### src/rtl/fx_bus_pkg.sv
// Shared definitions for the fx register bus master: FSM encoding, command bytes,
// bus widths and address field positions.
package fx_bus_pkg;

    localparam int unsigned FX_ADDR_W = 16;
    localparam int unsigned FX_DATA_W = 8;
    localparam int unsigned FX_TO_W   = 24;

    // fx address layout: module id in [13:8], register offset in [7:0]
    localparam int unsigned FX_MOD_ID_MSB = 13;
    localparam int unsigned FX_MOD_ID_LSB = 8;
    localparam int unsigned FX_REG_MSB    = 7;
    localparam int unsigned FX_REG_LSB    = 0;

    localparam logic [FX_DATA_W-1:0] CMD_WR_DEF      = 8'h57;
    localparam logic [FX_DATA_W-1:0] CMD_RD_DEF      = 8'h52;
    localparam logic [FX_TO_W-1:0]   TIMEOUT_CYC_DEF = 24'd5_000_000;
    localparam int unsigned          RD_LAT_DEF      = 1;

    typedef enum logic [2:0] {
        ST_IDLE   = 3'd0,
        ST_ADDR_H = 3'd1,
        ST_ADDR_L = 3'd2,
        ST_DATA   = 3'd3,
        ST_DO_WR  = 3'd4,
        ST_DO_RD  = 3'd5,
        ST_WAIT_Q = 3'd6,
        ST_SEND   = 3'd7
    } fx_state_t;

    // Address bytes arrive MSB first
    function automatic logic [FX_ADDR_W-1:0] fx_addr(input logic [FX_DATA_W-1:0] hi,
                                                     input logic [FX_DATA_W-1:0] lo);
        return {hi, lo};
    endfunction

endpackage

### src/rtl/fx_bus_master_if.sv
// Host byte stream, response stream and shared fx register bus lines of the bus master.
interface fx_bus_master_if;
    import fx_bus_pkg::*;

    logic [FX_DATA_W-1:0] rx_data;
    logic                 rx_vld;
    logic [FX_DATA_W-1:0] tx_data;
    logic                 tx_vld;
    logic                 tx_rdy;
    logic [FX_ADDR_W-1:0] fx_waddr;
    logic                 fx_wr;
    logic [FX_DATA_W-1:0] fx_data;
    logic                 fx_rd;
    logic [FX_ADDR_W-1:0] fx_raddr;
    logic [FX_DATA_W-1:0] fx_q;
    logic                 err;
    logic                 busy;

    modport master (
        input  rx_data, rx_vld, tx_rdy, fx_q,
        output tx_data, tx_vld, fx_waddr, fx_wr, fx_data, fx_rd, fx_raddr, err, busy
    );

    modport slave (
        output rx_data, rx_vld, tx_rdy, fx_q,
        input  tx_data, tx_vld, fx_waddr, fx_wr, fx_data, fx_rd, fx_raddr, err, busy
    );

endinterface

### src/rtl/fx_bus_master.sv
// Host-packet to fx register bus bridge: decodes write/read packets into single-cycle
// strobes and returns read data as one response byte.
module fx_bus_master
    import fx_bus_pkg::*;
#(
    parameter logic [FX_TO_W-1:0]   TIMEOUT_CYC = TIMEOUT_CYC_DEF,
    parameter int unsigned          RD_LAT      = RD_LAT_DEF,
    parameter logic [FX_DATA_W-1:0] CMD_WR      = CMD_WR_DEF,
    parameter logic [FX_DATA_W-1:0] CMD_RD      = CMD_RD_DEF
) (
    input  logic              clk_sys,
    input  logic              rst_n,
    fx_bus_master_if.master   bus
);

    localparam int unsigned LAT_W = (RD_LAT > 1) ? $clog2(RD_LAT) : 1;

    fx_state_t            state_q,    state_d;
    logic                 is_rd_q,    is_rd_d;
    logic [FX_DATA_W-1:0] addr_hi_q,  addr_hi_d;
    logic [FX_DATA_W-1:0] addr_lo_q,  addr_lo_d;
    logic [FX_TO_W-1:0]   to_cnt_q,   to_cnt_d;
    logic [LAT_W-1:0]     lat_q,      lat_d;
    logic [FX_ADDR_W-1:0] fx_waddr_q, fx_waddr_d;
    logic [FX_ADDR_W-1:0] fx_raddr_q, fx_raddr_d;
    logic [FX_DATA_W-1:0] fx_data_q,  fx_data_d;
    logic                 fx_wr_q,    fx_wr_d;
    logic                 fx_rd_q,    fx_rd_d;
    logic [FX_DATA_W-1:0] tx_data_q,  tx_data_d;
    logic                 tx_vld_q,   tx_vld_d;
    logic                 err_q,      err_d;
    logic                 busy_q,     busy_d;

    logic pkt_phase_c;
    logic expired_c;

    assign pkt_phase_c = (state_q == ST_ADDR_H) || (state_q == ST_ADDR_L) || (state_q == ST_DATA);
    assign expired_c   = (to_cnt_q == (TIMEOUT_CYC - FX_TO_W'(1)));

    // Next-state and next-output decode
    always_comb begin
        state_d    = state_q;
        is_rd_d    = is_rd_q;
        addr_hi_d  = addr_hi_q;
        addr_lo_d  = addr_lo_q;
        to_cnt_d   = '0;
        lat_d      = lat_q;
        fx_waddr_d = fx_waddr_q;
        fx_raddr_d = fx_raddr_q;
        fx_data_d  = fx_data_q;
        fx_wr_d    = 1'b0;
        fx_rd_d    = 1'b0;
        tx_data_d  = tx_data_q;
        tx_vld_d   = 1'b0;
        err_d      = 1'b0;

        case (state_q)
            ST_IDLE: begin
                if (bus.rx_vld) begin
                    if ((bus.rx_data == CMD_WR) || (bus.rx_data == CMD_RD)) begin
                        state_d = ST_ADDR_H;
                        is_rd_d = (bus.rx_data == CMD_RD);
                    end else begin
                        err_d = 1'b1;
                    end
                end
            end
            ST_ADDR_H: begin
                if (bus.rx_vld) begin
                    addr_hi_d = bus.rx_data;
                    state_d   = ST_ADDR_L;
                end
            end
            ST_ADDR_L: begin
                if (bus.rx_vld) begin
                    addr_lo_d = bus.rx_data;
                    if (is_rd_q) begin
                        state_d    = ST_DO_RD;
                        fx_rd_d    = 1'b1;
                        fx_raddr_d = fx_addr(addr_hi_q, bus.rx_data);
                    end else begin
                        state_d = ST_DATA;
                    end
                end
            end
            ST_DATA: begin
                if (bus.rx_vld) begin
                    state_d    = ST_DO_WR;
                    fx_wr_d    = 1'b1;
                    fx_data_d  = bus.rx_data;
                    fx_waddr_d = fx_addr(addr_hi_q, addr_lo_q);
                end
            end
            ST_DO_WR: begin
                err_d   = bus.rx_vld;
                state_d = ST_IDLE;
            end
            ST_DO_RD: begin
                err_d   = bus.rx_vld;
                lat_d   = '0;
                state_d = ST_WAIT_Q;
            end
            ST_WAIT_Q: begin
                err_d = bus.rx_vld;
                if (lat_q == LAT_W'(RD_LAT - 1)) begin
                    tx_data_d = bus.fx_q;
                    tx_vld_d  = 1'b1;
                    state_d   = ST_SEND;
                end else begin
                    lat_d = lat_q + LAT_W'(1);
                end
            end
            ST_SEND: begin
                err_d = bus.rx_vld;
                if (bus.tx_rdy) begin
                    state_d = ST_IDLE;
                end else begin
                    tx_vld_d = 1'b1;
                end
            end
            default: state_d = ST_IDLE;
        endcase

        // Inter-byte timeout; a byte arriving on the expiry cycle takes priority
        if (pkt_phase_c && !bus.rx_vld) begin
            if (expired_c) begin
                state_d = ST_IDLE;
                err_d   = 1'b1;
            end else begin
                to_cnt_d = to_cnt_q + FX_TO_W'(1);
            end
        end

        busy_d = (state_d != ST_IDLE);
    end

    always_ff @(posedge clk_sys or negedge rst_n) begin
        if (!rst_n) begin
            state_q    <= ST_IDLE;
            is_rd_q    <= 1'b0;
            addr_hi_q  <= '0;
            addr_lo_q  <= '0;
            to_cnt_q   <= '0;
            lat_q      <= '0;
            fx_waddr_q <= '0;
            fx_raddr_q <= '0;
            fx_data_q  <= '0;
            fx_wr_q    <= 1'b0;
            fx_rd_q    <= 1'b0;
            tx_data_q  <= '0;
            tx_vld_q   <= 1'b0;
            err_q      <= 1'b0;
            busy_q     <= 1'b0;
        end else begin
            state_q    <= state_d;
            is_rd_q    <= is_rd_d;
            addr_hi_q  <= addr_hi_d;
            addr_lo_q  <= addr_lo_d;
            to_cnt_q   <= to_cnt_d;
            lat_q      <= lat_d;
            fx_waddr_q <= fx_waddr_d;
            fx_raddr_q <= fx_raddr_d;
            fx_data_q  <= fx_data_d;
            fx_wr_q    <= fx_wr_d;
            fx_rd_q    <= fx_rd_d;
            tx_data_q  <= tx_data_d;
            tx_vld_q   <= tx_vld_d;
            err_q      <= err_d;
            busy_q     <= busy_d;
        end
    end

    assign bus.fx_waddr = fx_waddr_q;
    assign bus.fx_raddr = fx_raddr_q;
    assign bus.fx_data  = fx_data_q;
    assign bus.fx_wr    = fx_wr_q;
    assign bus.fx_rd    = fx_rd_q;
    assign bus.tx_data  = tx_data_q;
    assign bus.tx_vld   = tx_vld_q;
    assign bus.err      = err_q;
    assign bus.busy     = busy_q;

endmodule

### src/flat_wrapper.sv
// flat-port wrapper written by rule: the top's interface ports become plain ports
module fx_bus_master_flat import fx_bus_pkg::*;
#(
    parameter logic [FX_TO_W-1:0]   TIMEOUT_CYC = TIMEOUT_CYC_DEF,
    parameter int unsigned          RD_LAT      = RD_LAT_DEF,
    parameter logic [FX_DATA_W-1:0] CMD_WR      = CMD_WR_DEF,
    parameter logic [FX_DATA_W-1:0] CMD_RD      = CMD_RD_DEF
)
  (clk_sys, rst_n, bus_rx_data, bus_rx_vld, bus_tx_rdy, bus_fx_q, bus_tx_data, bus_tx_vld, bus_fx_waddr, bus_fx_wr, bus_fx_data, bus_fx_rd, bus_fx_raddr, bus_err, bus_busy);
  fx_bus_master_if bus_i ();
  input  logic clk_sys;
  input  logic rst_n;
  input wire logic [$bits(bus_i.rx_data)-1:0] bus_rx_data;
  input wire logic [$bits(bus_i.rx_vld)-1:0] bus_rx_vld;
  input wire logic [$bits(bus_i.tx_rdy)-1:0] bus_tx_rdy;
  input wire logic [$bits(bus_i.fx_q)-1:0] bus_fx_q;
  output wire logic [$bits(bus_i.tx_data)-1:0] bus_tx_data;
  output wire logic [$bits(bus_i.tx_vld)-1:0] bus_tx_vld;
  output wire logic [$bits(bus_i.fx_waddr)-1:0] bus_fx_waddr;
  output wire logic [$bits(bus_i.fx_wr)-1:0] bus_fx_wr;
  output wire logic [$bits(bus_i.fx_data)-1:0] bus_fx_data;
  output wire logic [$bits(bus_i.fx_rd)-1:0] bus_fx_rd;
  output wire logic [$bits(bus_i.fx_raddr)-1:0] bus_fx_raddr;
  output wire logic [$bits(bus_i.err)-1:0] bus_err;
  output wire logic [$bits(bus_i.busy)-1:0] bus_busy;
  assign bus_i.rx_data = bus_rx_data;
  assign bus_i.rx_vld = bus_rx_vld;
  assign bus_i.tx_rdy = bus_tx_rdy;
  assign bus_i.fx_q = bus_fx_q;
  assign bus_tx_data = bus_i.tx_data;
  assign bus_tx_vld = bus_i.tx_vld;
  assign bus_fx_waddr = bus_i.fx_waddr;
  assign bus_fx_wr = bus_i.fx_wr;
  assign bus_fx_data = bus_i.fx_data;
  assign bus_fx_rd = bus_i.fx_rd;
  assign bus_fx_raddr = bus_i.fx_raddr;
  assign bus_err = bus_i.err;
  assign bus_busy = bus_i.busy;
  fx_bus_master #(.TIMEOUT_CYC(TIMEOUT_CYC), .RD_LAT(RD_LAT), .CMD_WR(CMD_WR), .CMD_RD(CMD_RD)) u_core (.clk_sys(clk_sys), .rst_n(rst_n), .bus(bus_i));
endmodule
### config.mk
export PLATFORM = asap7
export DESIGN_NAME = fx_bus_master_flat
export DESIGN_NICKNAME = d
export VERILOG_FILES = /design/src/rtl/fx_bus_pkg.sv /design/src/rtl/fx_bus_master_if.sv /design/src/rtl/fx_bus_master.sv /design/src/flat_wrapper.sv
export SDC_FILE = /design/constraint.sdc
export NUM_CORES = 1
export LEC_CHECK = 0
export ABC_AREA = 1
export BUFFER_PORTS_ARGS = -buffer_cell BUFx2_ASAP7_75t_R
export CAP_MARGIN = 0
export CORE_MARGIN = 1
export CORE_UTILIZATION = 45
export CORNER = BC
export DETAILED_ROUTE_END_ITERATION = 10
export GPL_TIMING_DRIVEN = 0
export HOLD_SLACK_MARGIN = 5.0
export PLACE_DENSITY = 0.67
export SETUP_SLACK_MARGIN = 2.0
export SYNTH_ARGS = -nofsm -noshare
export SYNTH_HDL_FRONTEND = slang
export SYNTH_SLANG_ARGS = --single-unit
### constraint.sdc
# times in ps, capacitances in fF
create_clock -name clk_sys -period 370 [get_ports clk_sys]
set_clock_uncertainty 20 [all_clocks]
set_input_delay 55.5 -clock clk_sys [delete_from_list [all_inputs] [get_ports clk_sys]]
set_output_delay 55.5 -clock clk_sys [all_outputs]
set_load 2 [all_outputs]
==> results.md, run 1 <==
- Status: completed
- Worst Max-Slew Pin Slew: 88.0 ps
- CTS resizes: 0
- Postcts setup bufs: 0
- Ys Warns: 1
- Hold WC Path Type: input pin to register
- Layout area overhead: 22.6%
- Via-to-Cell Ratio: 6.02
- Yosys cell types: 27
- Post-synthesis register bit count: 97
- Static leakage: 38.4 nW
- Clk pwr share: 16.4%
- FILL cells: 819
- Detailed Routing Iterations Pass 1: 2
- ANT nets after route: 0
- First-pass GRT wire length: 2130 um
- Synth top area cells: DFFASRHQNx1, NOR2x1, AO21x1, NAND2x1, INVx1
- Share of cells above drive strength 1: 24.9%
- Part of the power in registers: 44.0%
- Crit path largest cell delay: 65 ps
- Reg clk slew, reported paths: 21 ps
- Clock sinks: 97
- DR DRC count: 0
- Synth Cell Area: 68.9 um2
- Fmax: 4.32 GHz
- Pint: 821 uW
- Hpwl dp: 974 um
- Net count, final: 691
- Switching share of power: 37.3%
- Ports: 73
- Combinational power share: 39.6%
- Worst Path Max Fanout: 8
- Largest net degree at the start of global routing: 42
- Max IR drop VDD: 4.69 mV
- Worst path arrival time: 247 ps
- Die Wd: 14.4 um
- Critical-path top delay cell: DFFASRHQNx1
- Slew headroom: 72.5%
- Register area share after synthesis: 53.3%
- Hold Path Stages: 3
- Die Height: 14.4 um
- Final setup viols: 0
- Initial core utilization: 46.1%
- Clock buffer depth: 2
- Top cell type's share of synthesized area: 53.3%
- DIE AREA: 207 um2
- PwrDens: 15500 mW/mm2
- CTS tree: done
- N_diodes: 0
- Detailed-route via count: 4609
- Fin crit share: 62.6%
- Mapped Cells: 471
- CTS H-tree lvls: 3
- Max-slew violations: 0
- GRT Resource Usage Total: 7.94%
- GRT overflow: 0
- Worst path required time: 385 ps
- Switch Pwr: 489 uW
- Worst Setup End Kind: register
- Final Hold Violating Endpoints: 0
- Cts bufs inserted: 9
- Unrepaired setup endpoints after global routing: false
- Root buf cell: BUFx4
- Initial detailed-routing violation count: 104
- Worst path bufs/invs: 2
- Number of global-route vias before repair: 4309
- Syn avg cell area: 0.146 um2
- Detailed Route WL: 1320 um
- Worst skew pair latency: 49 ps
- Routed len/inst: 1.72 um
- Placement row count: 45
- CP Launch Type: register
- Commonest non-fill, non-tap cells in the layout: BUFx2, DFFASRHQNx1, TIEHIx1
- Worst Reg2Reg Path Length in Cells: 6
- Placeable Area: 150 um2
- Total chip power: 1.31 mW
- Max cap viols: 0
- Fin crit period: 231 ps
- CP Class: register to register
- Setup TNS: 0 ps
- Critical path's top delay family: flip-flops
- Cell taking the most area after synthesis: DFFASRHQNx1
- WP depth: 6
- PortBufs: 72
- RePlAce Congestion: 0.544
- Commonest non-fill, non-tap cell in the layout: BUFx2
- CP cell instances: NAND2x1 -> AND2x2 -> INVx1 -> AO21x1 -> BUFx4f -> AOI21x1
-- layout make-up --
class | instances | area, um2 | area share, %
plain buffers | 14 | 1.33 | 1.57
multi-input cells | 279 | 27.2 | 32.2
inverters | 80 | 3.59 | 4.24
tie cells | 97 | 4.24 | 5.02
clock buffers | 11 | 1.17 | 1.38
clock inverters | 4 | 0.335 | 0.397
repair buffers | 93 | 7.28 | 8.61
flip-flops and latches | 97 | 36.8 | 43.5
well taps | 90 | 2.62 | 3.10
-- worst min-delay path, delay by kind of cell --
kind,cells,cell delay [ps]
compound gates,1,14
buf+inv,2,23
-- path summary, 6_finish.rpt --
check	slack [ps]	startpoint	to
worst max-delay path	139	u_core.state_q[1]	u_core.to_cnt_q[19]
worst min-delay path	9	bus_fx_q[2]	u_core.bus.tx_data[2]
worst max register to register	139	u_core.state_q[1]	u_core.to_cnt_q[19]
worst min register to register	24	u_core.to_cnt_q[13]	u_core.to_cnt_q[13]
max in group asynchronous	248	rst_n	u_core.bus.fx_waddr[1]
min in group asynchronous	15	rst_n	u_core.bus.tx_data[6]
-- cell families (layout without fill, tap and decap cells) --
family | Yosys count | after routing | share of synthesized area (%)
simple gates | 182 | 182 | 25.4
flops | 97 | 97 | 53.3
buf+inv | 94 | 202 | 7.13
compound gates | 92 | 92 | 12.9
xor+xnor | 5 | 5 | 1.16
other cells | 1 | 97 | 0.0635
-- power groups by stage --
stage / clock (mW) / combinational [mW] / sequential (mW)
6_report: 0.215 / 0.518 / 0.577
5_1_grt: 0.228 / 0.545 / 0.584
4_1_cts: 0.218 / 0.522 / 0.578
3_3_place_gp: 0 / 0.509 / 0.587
2_1_floorplan: 0 / 0.373 / 0.577
3_5_place_dp: 0 / 0.515 / 0.588
-- flip-flops by register name, summed over array words and instances (netlist names), 3 cells and up --
signal,flops
u_core.state_q,3
u_core.bus.tx_data,8
u_core.addr_hi_q,8
u_core.bus.fx_raddr,16
u_core.bus.fx_waddr,16
u_core.bus.fx_data,8
u_core.to_cnt_q,24
u_core.addr_lo_q,8
-- Yosys cell counts --
library cell / n
INVx3: 1
AND3x1: 14
NOR2x1: 83
NOR3x1: 6
NAND2x2: 6
BUFx6f: 3
AND2x2: 8
AO21x1: 53
AOI21x1: 11
BUFx3: 3
AND4x1: 1
NOR2x2: 3
TIEHIx1: 1
INVx4: 1
INVx1: 77
BUFx4f: 1
NAND2x1: 50
INVx2: 1
DFFASRHQNx1: 97
NAND3x1: 8
XNOR2x2: 4
OR2x2: 2
OR4x1: 1
OAI21x1: 9
OA21x2: 19
XOR2x2: 1
BUFx2: 7
-- what timing repair did --
item,4_1_cts,5_1_grt
endpoints found under the setup margin,0,0
hold buffers,17,2
hold endpoints to repair,46,4
-- through the flow --
| stage | area [um2] | instances | setup slack, ps | util [%] | hold slack [ps] |
|---|---|---|---|---|---|
| 4_1_cts | 84.4 | 763 | 138 | 56.4 | 5.14 |
| 3_5_place_dp | 81.6 | 731 | 136 | 54.6 | 25.3 |
| 2_1_floorplan | 73.1 | 567 | 157 | - | 18.6 |
| 6_report | 84.5 | 765 | 139 | 56.5 | 8.67 |
| 5_1_grt | 84.5 | 765 | 131 | 56.5 | 5.63 |
| 3_3_place_gp | 81.0 | 729 | 136 | 54.2 | 24.2 |
-- routing by layer --
layer	global-route usage [%]	vias to the layer above	wire length, um
M6	0	0	0
M1	-	1747	-
M2	18.2	2551	497
M7	0	-	0
M5	2.96	0	47
M4	2.41	49	119
M3	15.6	262	653
Note: power is estimated with default switching activity, not from simulation.
==> run 2, diff against run 1 <==
--- a/config.mk
+++ b/config.mk
@@ -5,7 +5,7 @@
 export SDC_FILE = /design/constraint.sdc
 export NUM_CORES = 1
 export LEC_CHECK = 0
-export ABC_AREA = 1
+export ABC_AREA = 0
 export BUFFER_PORTS_ARGS = -buffer_cell BUFx2_ASAP7_75t_R
 export CAP_MARGIN = 0
 export CORE_MARGIN = 1
@@ -14,7 +14,7 @@
 export DETAILED_ROUTE_END_ITERATION = 10
 export GPL_TIMING_DRIVEN = 0
 export HOLD_SLACK_MARGIN = 5.0
-export PLACE_DENSITY = 0.67
+export PLACE_DENSITY = 0.68
 export SETUP_SLACK_MARGIN = 2.0
 export SYNTH_ARGS = -nofsm -noshare
 export SYNTH_HDL_FRONTEND = slang
==> constraint.sdc (replaced) <==
# times in ps, capacitances in fF
create_clock -name clk_sys -period 220 [get_ports clk_sys]
set_clock_uncertainty 20 [all_clocks]
set_input_delay 33 -clock clk_sys [delete_from_list [all_inputs] [get_ports clk_sys]]
set_output_delay 33 -clock clk_sys [all_outputs]
set_load 2 [all_outputs]
==> run 2 against run 1 <==
The flow now finishes with violations (negative setup slack). Register-to-register slack got worse by 150 ps. Sequential share of layout area decreased by 0.72 points. Critical path depth increased by 1. Global-route usage increased by 0.48 points. Count of clock-buffer cells in the layout increased by 2. Core utilization increased by 3.8 points. Maximum frequency increased by 0.34%. Wire length decreased by 0.23%. Setup slack got worse by 150 ps.
==> results.md, run 2 <==
- FILL cells: 784 (was 819)
- Fmax: 4.33 GHz (was 4.32 GHz)
- CTS tree: done (unchanged)
- Ys Warns: 1 (unchanged)
- CTS H-tree lvls: 3 (unchanged)
- Initial detailed-routing violation count: 116 (was 104)
- Hpwl dp: 901 um (was 974 um)
- N_diodes: 0 (unchanged)
- Max reg flops: 24 (unchanged)
- Top cell type's share of synthesized area: 56.1% (was 53.3%)
- Worst path required time: 236 ps (was 385 ps)
- Max-slew violations: 0 (unchanged)
- Synth top cells by count: DFFASRHQNx1, INVx1, AO21x1 (was DFFASRHQNx1, NOR2x1, INVx1)
- Detailed Routing Iterations Pass 1: 3 (was 2)
- Worst Path Max Fanout: 9 (was 8)
- DR DRC count: 0 (unchanged)
- CP Class: register to register (unchanged)
- Ports: 73 (unchanged)
- ANT nets after route: 0 (unchanged)
- Worst Setup End Kind: register (unchanged)
- Setup ws final: -10.7 ps (was 139 ps)
- Commonest non-fill, non-tap cells in the layout: BUFx2, DFFASRHQNx1, TIEHIx1 (unchanged)
- Synth top area cells: DFFASRHQNx1, AO21x1, NAND2x1, OA21x2, INVx1 (was DFFASRHQNx1, NOR2x1, AO21x1, NAND2x1, INVx1)
- Final Hold Violating Endpoints: 0 (unchanged)
- Max cap viols: 0 (unchanged)
- DIE AREA: 198 um2 (was 207 um2)
- Fin crit period: 231 ps (about the same)
- Detailed-route via count: 4724 (was 4609)
- PwrDens: 29200 mW/mm2 (was 15500 mW/mm2)
- RePlAce Congestion: 0.557 (was 0.544)
- Via-to-Cell Ratio: 6.02 (about the same)
- Final setup viols: 12 (was 0)
- Worst Max-Slew Pin Slew: 87.1 ps (was 88.0 ps)
- Asr flop ratio synth: 100% (unchanged)
- Setup TNS: -43.7 ps (was 0 ps)
- Slew headroom: 72.8% (was 72.5%)
- Root buf cell: BUFx4 (unchanged)
- Yosys cell types: 34 (was 27)
- Reg with most FFs: u_core.to_cnt_q (unchanged)
- Dpl cell area: 78.1 um2 (was 81.6 um2)
- Static leakage: 42.3 nW (was 38.4 nW)
- GRT Resource Usage Total: 8.42% (was 7.94%)
- Reg clk slew, reported paths: 21 ps (about the same)
- Main synth FF type: DFFASRHQNx1 (unchanged)
- Hold WC Path Type: input pin to register (unchanged)
- Share of cells above drive strength 1: 37.4% (was 24.9%)
- Layout area overhead: 31.2% (was 22.6%)
- Cts bufs inserted: 9 (unchanged)
- Synth Cell Area: 65.5 um2 (was 68.9 um2)
- Mapped Cells: 436 (was 471)
- Die Wd: 14.1 um (was 14.4 um)
- Commonest non-fill, non-tap cell in the layout: BUFx2 (unchanged)
- Largest net degree at the start of global routing: 43 (was 42)
- Critical-path top delay cell: DFFASRHQNx1 (unchanged)
- Unrepaired setup endpoints after global routing: true (was false)
- Worst path arrival time: 247 ps (about the same)
- Violated checks: negative setup slack
- Die Height: 14.1 um (was 14.4 um)
- Initial core utilization: 46.0% (was 46.1%)
- GRT overflow: 0 (unchanged)
- Worst skew pair latency: 49 ps (about the same)
- Syn avg cell area: 0.150 um2 (was 0.146 um2)
- Number of global-route vias before repair: 4546 (was 4309)
- PortBufs: 72 (unchanged)
- Fin area: 85.9 um2 (was 84.5 um2)
- Detailed Route WL: 1320 um (about the same)
- Cell repeated most along the worst path: BUFx6f
- CP Launch Type: register (unchanged)
- Placement row count: 44 (was 45)
- Routed len/inst: 1.68 um (was 1.72 um)
- Clock buffer depth: 2 (unchanged)
- Max IR drop VDD: 6.89 mV (was 4.69 mV)
- Clock sinks: 97 (unchanged)
- Net count, final: 712 (was 691)
- First-pass GRT wire length: 2140 um (was 2130 um)
- Crit path largest cell delay: 46 ps (was 65 ps)
- Count leader, synth: DFFASRHQNx1 (unchanged)
- CP cell instances: OR4x1 -> BUFx6f -> OR3x1 -> BUFx6f -> OR4x2 -> OAI21x1 -> OA211x2 (was NAND2x1 -> AND2x2 -> INVx1 -> AO21x1 -> BUFx4f -> AOI21x1)
- Fin crit share: 105% (was 62.6%)
- Register area share after synthesis: 56.1% (was 53.3%)
- Cell taking the most area after synthesis: DFFASRHQNx1 (unchanged)
- Register-to-register setup slack: -11 ps (was 139 ps)
- Post-synthesis register bit count: 97 (unchanged)
- Placeable Area: 142 um2 (was 150 um2)
- Status: finished with violations (was completed)
## run 2: cell types whose count changed in the layout (fill, tap and decap cells not counted), sizes merged, moves of 8 or more
cell   before  now
BUF       118  183
NOR2       86   25
OR3         0   18
NAND2      56   42
AND2        8   20
OA21       19   31
AOI21      11    1
INV        84   74
AND3       14   22
AO21       53   45
## run 2: layer usage
layer  GRT usage (%)  vias to the layer above  routed length [um]
M7                 0                        -                   0
M6                 0                        0                   0
M5              3.04                        0                  56
M4              2.59                       62                 131
M3              17.5                      275                 655
M2              18.1                     2574                 473
M1                 -                     1813                   -
## run 2: critical path, delay by kind of cell (launching register included)
family | cells | cell delay [ps]
AND/OR/NAND/NOR | 3 | 87
flip-flops | 1 | 46
AO/OA/AOI/OAI | 2 | 32
buffers and inverters | 2 | 31
## run 2: repair_timing
item | CTS | global route
pin swaps | 7 | 8
gates resized for setup | 5 | 4
endpoints found under the setup margin | 41 | 59
hold buffers | 54 | 0
cloned | 0 | 0
hold endpoints to repair | 70 | 0
setup buffers | 14 | 8
## run 2: final cells by class
class,instances,area (um2),area share [%]
buffer,20,1.76,2.05
clock inverter,3,0.262,0.305
tap,88,2.57,2.99
timing repair buffer,150,11.8,13.7
inverter,71,3.18,3.70
multi-input combinational,246,23.8,27.7
tie,97,4.24,4.94
clock buffer,13,1.57,1.83
sequential,97,36.8,42.8
## run 2: through the flow
stage / setup slack (ps) / total power, mW / hold WS (ps) / cells / utilization [%]
floorplan: -13.3 / 1.76 / -3.90 / 532 / -
global placement: -21.3 / 2.04 / 27.4 / 692 / 54.4
detailed placement: -22.9 / 2.06 / 27.8 / 694 / 54.9
CTS: -10.9 / 2.51 / 5.31 / 777 / 59.8
global route: -14.4 / 2.60 / 5.02 / 785 / 60.4
finish: -10.7 / 2.51 / 7.24 / 785 / 60.4
## run 2: power by group
part	switching, mW	internal [mW]	total, mW
Clock	0.222	0.184	0.406
Sequential	0.131	0.908	1.04
Combinational	0.518	0.548	1.07
## run 2: worst paths after layout
check / start / to / depth (start not counted)
max in group asynchronous: rst_n / u_core.to_cnt_q[11] / 7
hold / removal: bus_rx_data[4] / u_core.addr_lo_q[4] / 4
min in group asynchronous: rst_n / u_core.bus.fx_waddr[5] / 6
hold reg to reg: u_core.bus.fx_raddr[2] / u_core.bus.fx_raddr[2] / 2
setup reg to reg: u_core.to_cnt_q[3] / u_core.to_cnt_q[21] / 7
setup / recovery: u_core.to_cnt_q[3] / u_core.to_cnt_q[21] / 7
## run 2: kinds of logic (layout without fill, tap and decap cells)
| logic type | count (synthesis) | count (layout) | synth area share, % |
|---|---|---|---|
| other cells | 1 | 97 | 0.0668 |
| xor+xnor | 8 | 8 | 1.98 |
| simple gates | 149 | 149 | 21.2 |
| buf+inv | 92 | 257 | 7.48 |
| flops | 97 | 97 | 56.1 |
| compound gates | 89 | 89 | 13.2 |
==> run 3, diff against run 2 <==
--- a/config.mk
+++ b/config.mk
@@ -11,6 +11,7 @@
 export CORE_MARGIN = 1
 export CORE_UTILIZATION = 45
 export CORNER = BC
+export CTS_BUF_LIST = BUFx4_ASAP7_75t_R BUFx8_ASAP7_75t_R
 export DETAILED_ROUTE_END_ITERATION = 10
 export GPL_TIMING_DRIVEN = 0
 export HOLD_SLACK_MARGIN = 5.0
==> run 3 against run 2 <==
First-iteration DRC count fell by 2.6%. The flow still finishes with violations (negative setup slack). Wire length is 0.15% lower. Via count increased by 0.25%. Total power shrank 0.94%. Final cell count up 0.13%. Sequential power barely moved. Highest routed layer unchanged. Setup slack gained 0.50 ps. Die area is the same.
==> results.md, run 3 (synthesized netlist as in run 2, its figures left out) <==
- Status: finished with violations (unchanged)
- Violated checks: negative setup slack (unchanged)
- CP Launch Type: register (unchanged)
- Hold Path Stages: 5 (was 4)
- Static leakage: 42.2 nW (was 42.3 nW)
- Hold Startpoint: bus_tx_rdy (was bus_rx_data[4])
- Worst skew pair latency: 49 ps (about the same)
- R2r startpoint: u_core.to_cnt_q[3] (unchanged)
- Initial detailed-routing violation count: 113 (was 116)
- Fin crit period: 230 ps (was 231 ps)
- Worst Path Max Fanout: 9 (unchanged)
- Max IR drop VDD: 6.90 mV (was 6.89 mV)
- Pint: 1.62 mW (was 1.64 mW)
- Share of cells above drive strength 1: 37.5% (was 37.4%)
- Root buf cell: BUFx4 (unchanged)
- ANT nets after route: 0 (unchanged)
- Die Wd: 14.1 um (unchanged)
- Die Height: 14.1 um (unchanged)
- Switch Pwr: 871 uW (about the same)
- Cell Count Post-Placement: 694 (unchanged)
- Worst Hold Path EP: u_core.bus.tx_vld (was u_core.addr_lo_q[4])
- Worst r2r dst: u_core.to_cnt_q[21] (unchanged)
- Fmax: 4.34 GHz (was 4.33 GHz)
- Worst hold slack: 7.13 ps (was 7.24 ps)
- CP Class: register to register (unchanged)
- PwrDens: 29000 mW/mm2 (was 29200 mW/mm2)
- Detailed-route via count: 4736 (was 4724)
- Routed len/inst: 1.67 um (was 1.68 um)
- Final setup viols: 11 (was 12)
- Number of global-route vias before repair: 4526 (was 4546)
- DR DRC count: 0 (unchanged)
- Max cap viols: 0 (unchanged)
- Hpwl dp: 901 um (unchanged)
- RePlAce Congestion: 0.557 (unchanged)
- GRT Resource Usage Total: 8.39% (was 8.42%)
- Clock sinks: 97 (unchanged)
- Layout area overhead: 31.1% (was 31.2%)
- Fin crit share: 105% (about the same)
- Worst path required time: 236 ps (about the same)
- Slew headroom: 71.9% (was 72.8%)
- Worst Max-Slew Pin Slew: 89.8 ps (was 87.1 ps)
- Switching share of power: 35.0% (was 34.7%)
- Combinational power share: 42.9% (was 42.5%)
- Initial core utilization: 46.0% (unchanged)
- Commonest non-fill, non-tap cell in the layout: BUFx2 (unchanged)
- Clock buffer depth: 2 (unchanged)
- First-pass GRT wire length: 2130 um (was 2140 um)
- N_diodes: 0 (unchanged)
- Register-to-register setup slack: -10 ps (was -11 ps)
- Setup ws final: -10.2 ps (was -10.7 ps)
- Ports: 73 (unchanged)
- Unrepaired setup endpoints after global routing: true (unchanged)
- Detailed Route WL: 1310 um (was 1320 um)
- Part of the power in registers: 41.8% (was 41.4%)
- Placement row count: 44 (unchanged)
- Worst Setup End Kind: register (unchanged)
- Worst Reg2Reg Path Length in Cells: 7 (unchanged)
- PortBufs: 72 (unchanged)
- Reg with most FFs: u_core.to_cnt_q (unchanged)
- Detailed Routing Iterations Pass 1: 3 (unchanged)
- Hold WC Path Type: input pin to register (unchanged)
- Critical-path top delay cell: DFFASRHQNx1 (unchanged)
- GRT overflow: 0 (unchanged)
- Fin util: 60.3% (was 60.4%)
- Cell repeated most along the worst path: BUFx6f (unchanged)
- Via-to-Cell Ratio: 6.03 (was 6.02)
- Worst Setup Slack post-DPL: -22.9 ps (unchanged)
- Final cell count without fillers: 786 (was 785)
- Largest net degree at the start of global routing: 43 (unchanged)
- Clk pwr share: 15.4% (was 16.2%)
- Reg clk slew, reported paths: 20 ps (was 21 ps)
- Net count, final: 713 (was 712)
- Placeable Area: 142 um2 (unchanged)
- Max reg flops: 24 (unchanged)
- CTS tree: done (unchanged)
- Final Hold Violating Endpoints: 0 (unchanged)
- Max-slew violations: 0 (unchanged)
- Cts bufs inserted: 9 (unchanged)
- Worst path arrival time: 246 ps (was 247 ps)
- DIE AREA: 198 um2 (unchanged)
- Commonest non-fill, non-tap cells in the layout: BUFx2, DFFASRHQNx1, TIEHIx1 (unchanged)
- CP cell instances: OR4x1 -> BUFx6f -> OR3x1 -> BUFx6f -> OR4x2 -> OAI21x1 -> OA211x2 (unchanged)
- Crit path largest cell delay: 46 ps (about the same)
- CTS H-tree lvls: 3 (unchanged)
## run 3: changes by cell type in the layout (fill, tap and decap cells not counted), sizes merged
cell / change
INV: +1
## run 3: worst max-delay path, delay by kind of cell (launching register included)
family | cells | cell delay [ps]
and+or+nand+nor | 3 | 87
DFF | 1 | 46
buffers and inverters | 2 | 31
AOI/OAI and AO/OA | 2 | 31
## run 3: final cells by class
cell class,instances,area (um2)
Tie cell,97,4.24
Tap cell,88,2.57
Clock inverter,4,0.321
Inverter,71,3.18
Sequential cell,97,36.8
Fill cell,781,56.5
Timing Repair Buffer,151,11.9
Buffer,20,1.76
Multi-Input combinational cell,246,23.8
Clock buffer,12,1.37
## run 3: per-layer routing
layer,routed length [um],vias up,global-route usage (%)
M7,0,-,0
M6,0,0,0
M5,53,0,3.06
M4,138,58,2.59
M3,651,295,17.4
M2,469,2568,18.1
M1,-,1815,-
## run 3: worst max-delay path by stage
stage                             startpoint                   to  slack, ps
after floorplan           u_core.to_cnt_q[0]  u_core.to_cnt_q[21]        -13
after global placement    u_core.to_cnt_q[0]  u_core.to_cnt_q[21]        -21
after detailed placement  u_core.to_cnt_q[0]  u_core.to_cnt_q[21]        -23
after CTS                 u_core.to_cnt_q[2]  u_core.to_cnt_q[21]        -11
after global routing      u_core.to_cnt_q[2]  u_core.to_cnt_q[21]        -14
final                     u_core.to_cnt_q[3]  u_core.to_cnt_q[21]        -10
## run 3: timing repair
item | CTS | global route
setup endpoints to repair | 40 | 59
hold endpoints to repair | 70 | 1
setup buffers | 14 | 8
gates resized for setup | 5 | 4
gates cloned | 0 | 0
pin swaps | 7 | 9
hold buffers | 54 | 1
## run 3: power by group through the flow
stage | combinational [mW] | sequential, mW | clock, mW
detailed placement | 0.992 | 1.06 | 0
CTS | 1.06 | 1.04 | 0.389
floorplan | 0.717 | 1.04 | 0
global placement | 0.979 | 1.06 | 0
global route | 1.12 | 1.05 | 0.405
finish | 1.07 | 1.04 | 0.382
## run 3: through the flow
step / area [um2] / TNS (ps) / total power, mW
finish: 85.9 / -39.6 / 2.49
global route: 85.9 / -84.2 / 2.58
CTS: 85.0 / -37.6 / 2.48
detailed placement: 78.1 / -253 / 2.06
global placement: 77.5 / -223 / 2.04
floorplan: 69.7 / -62.9 / 1.76
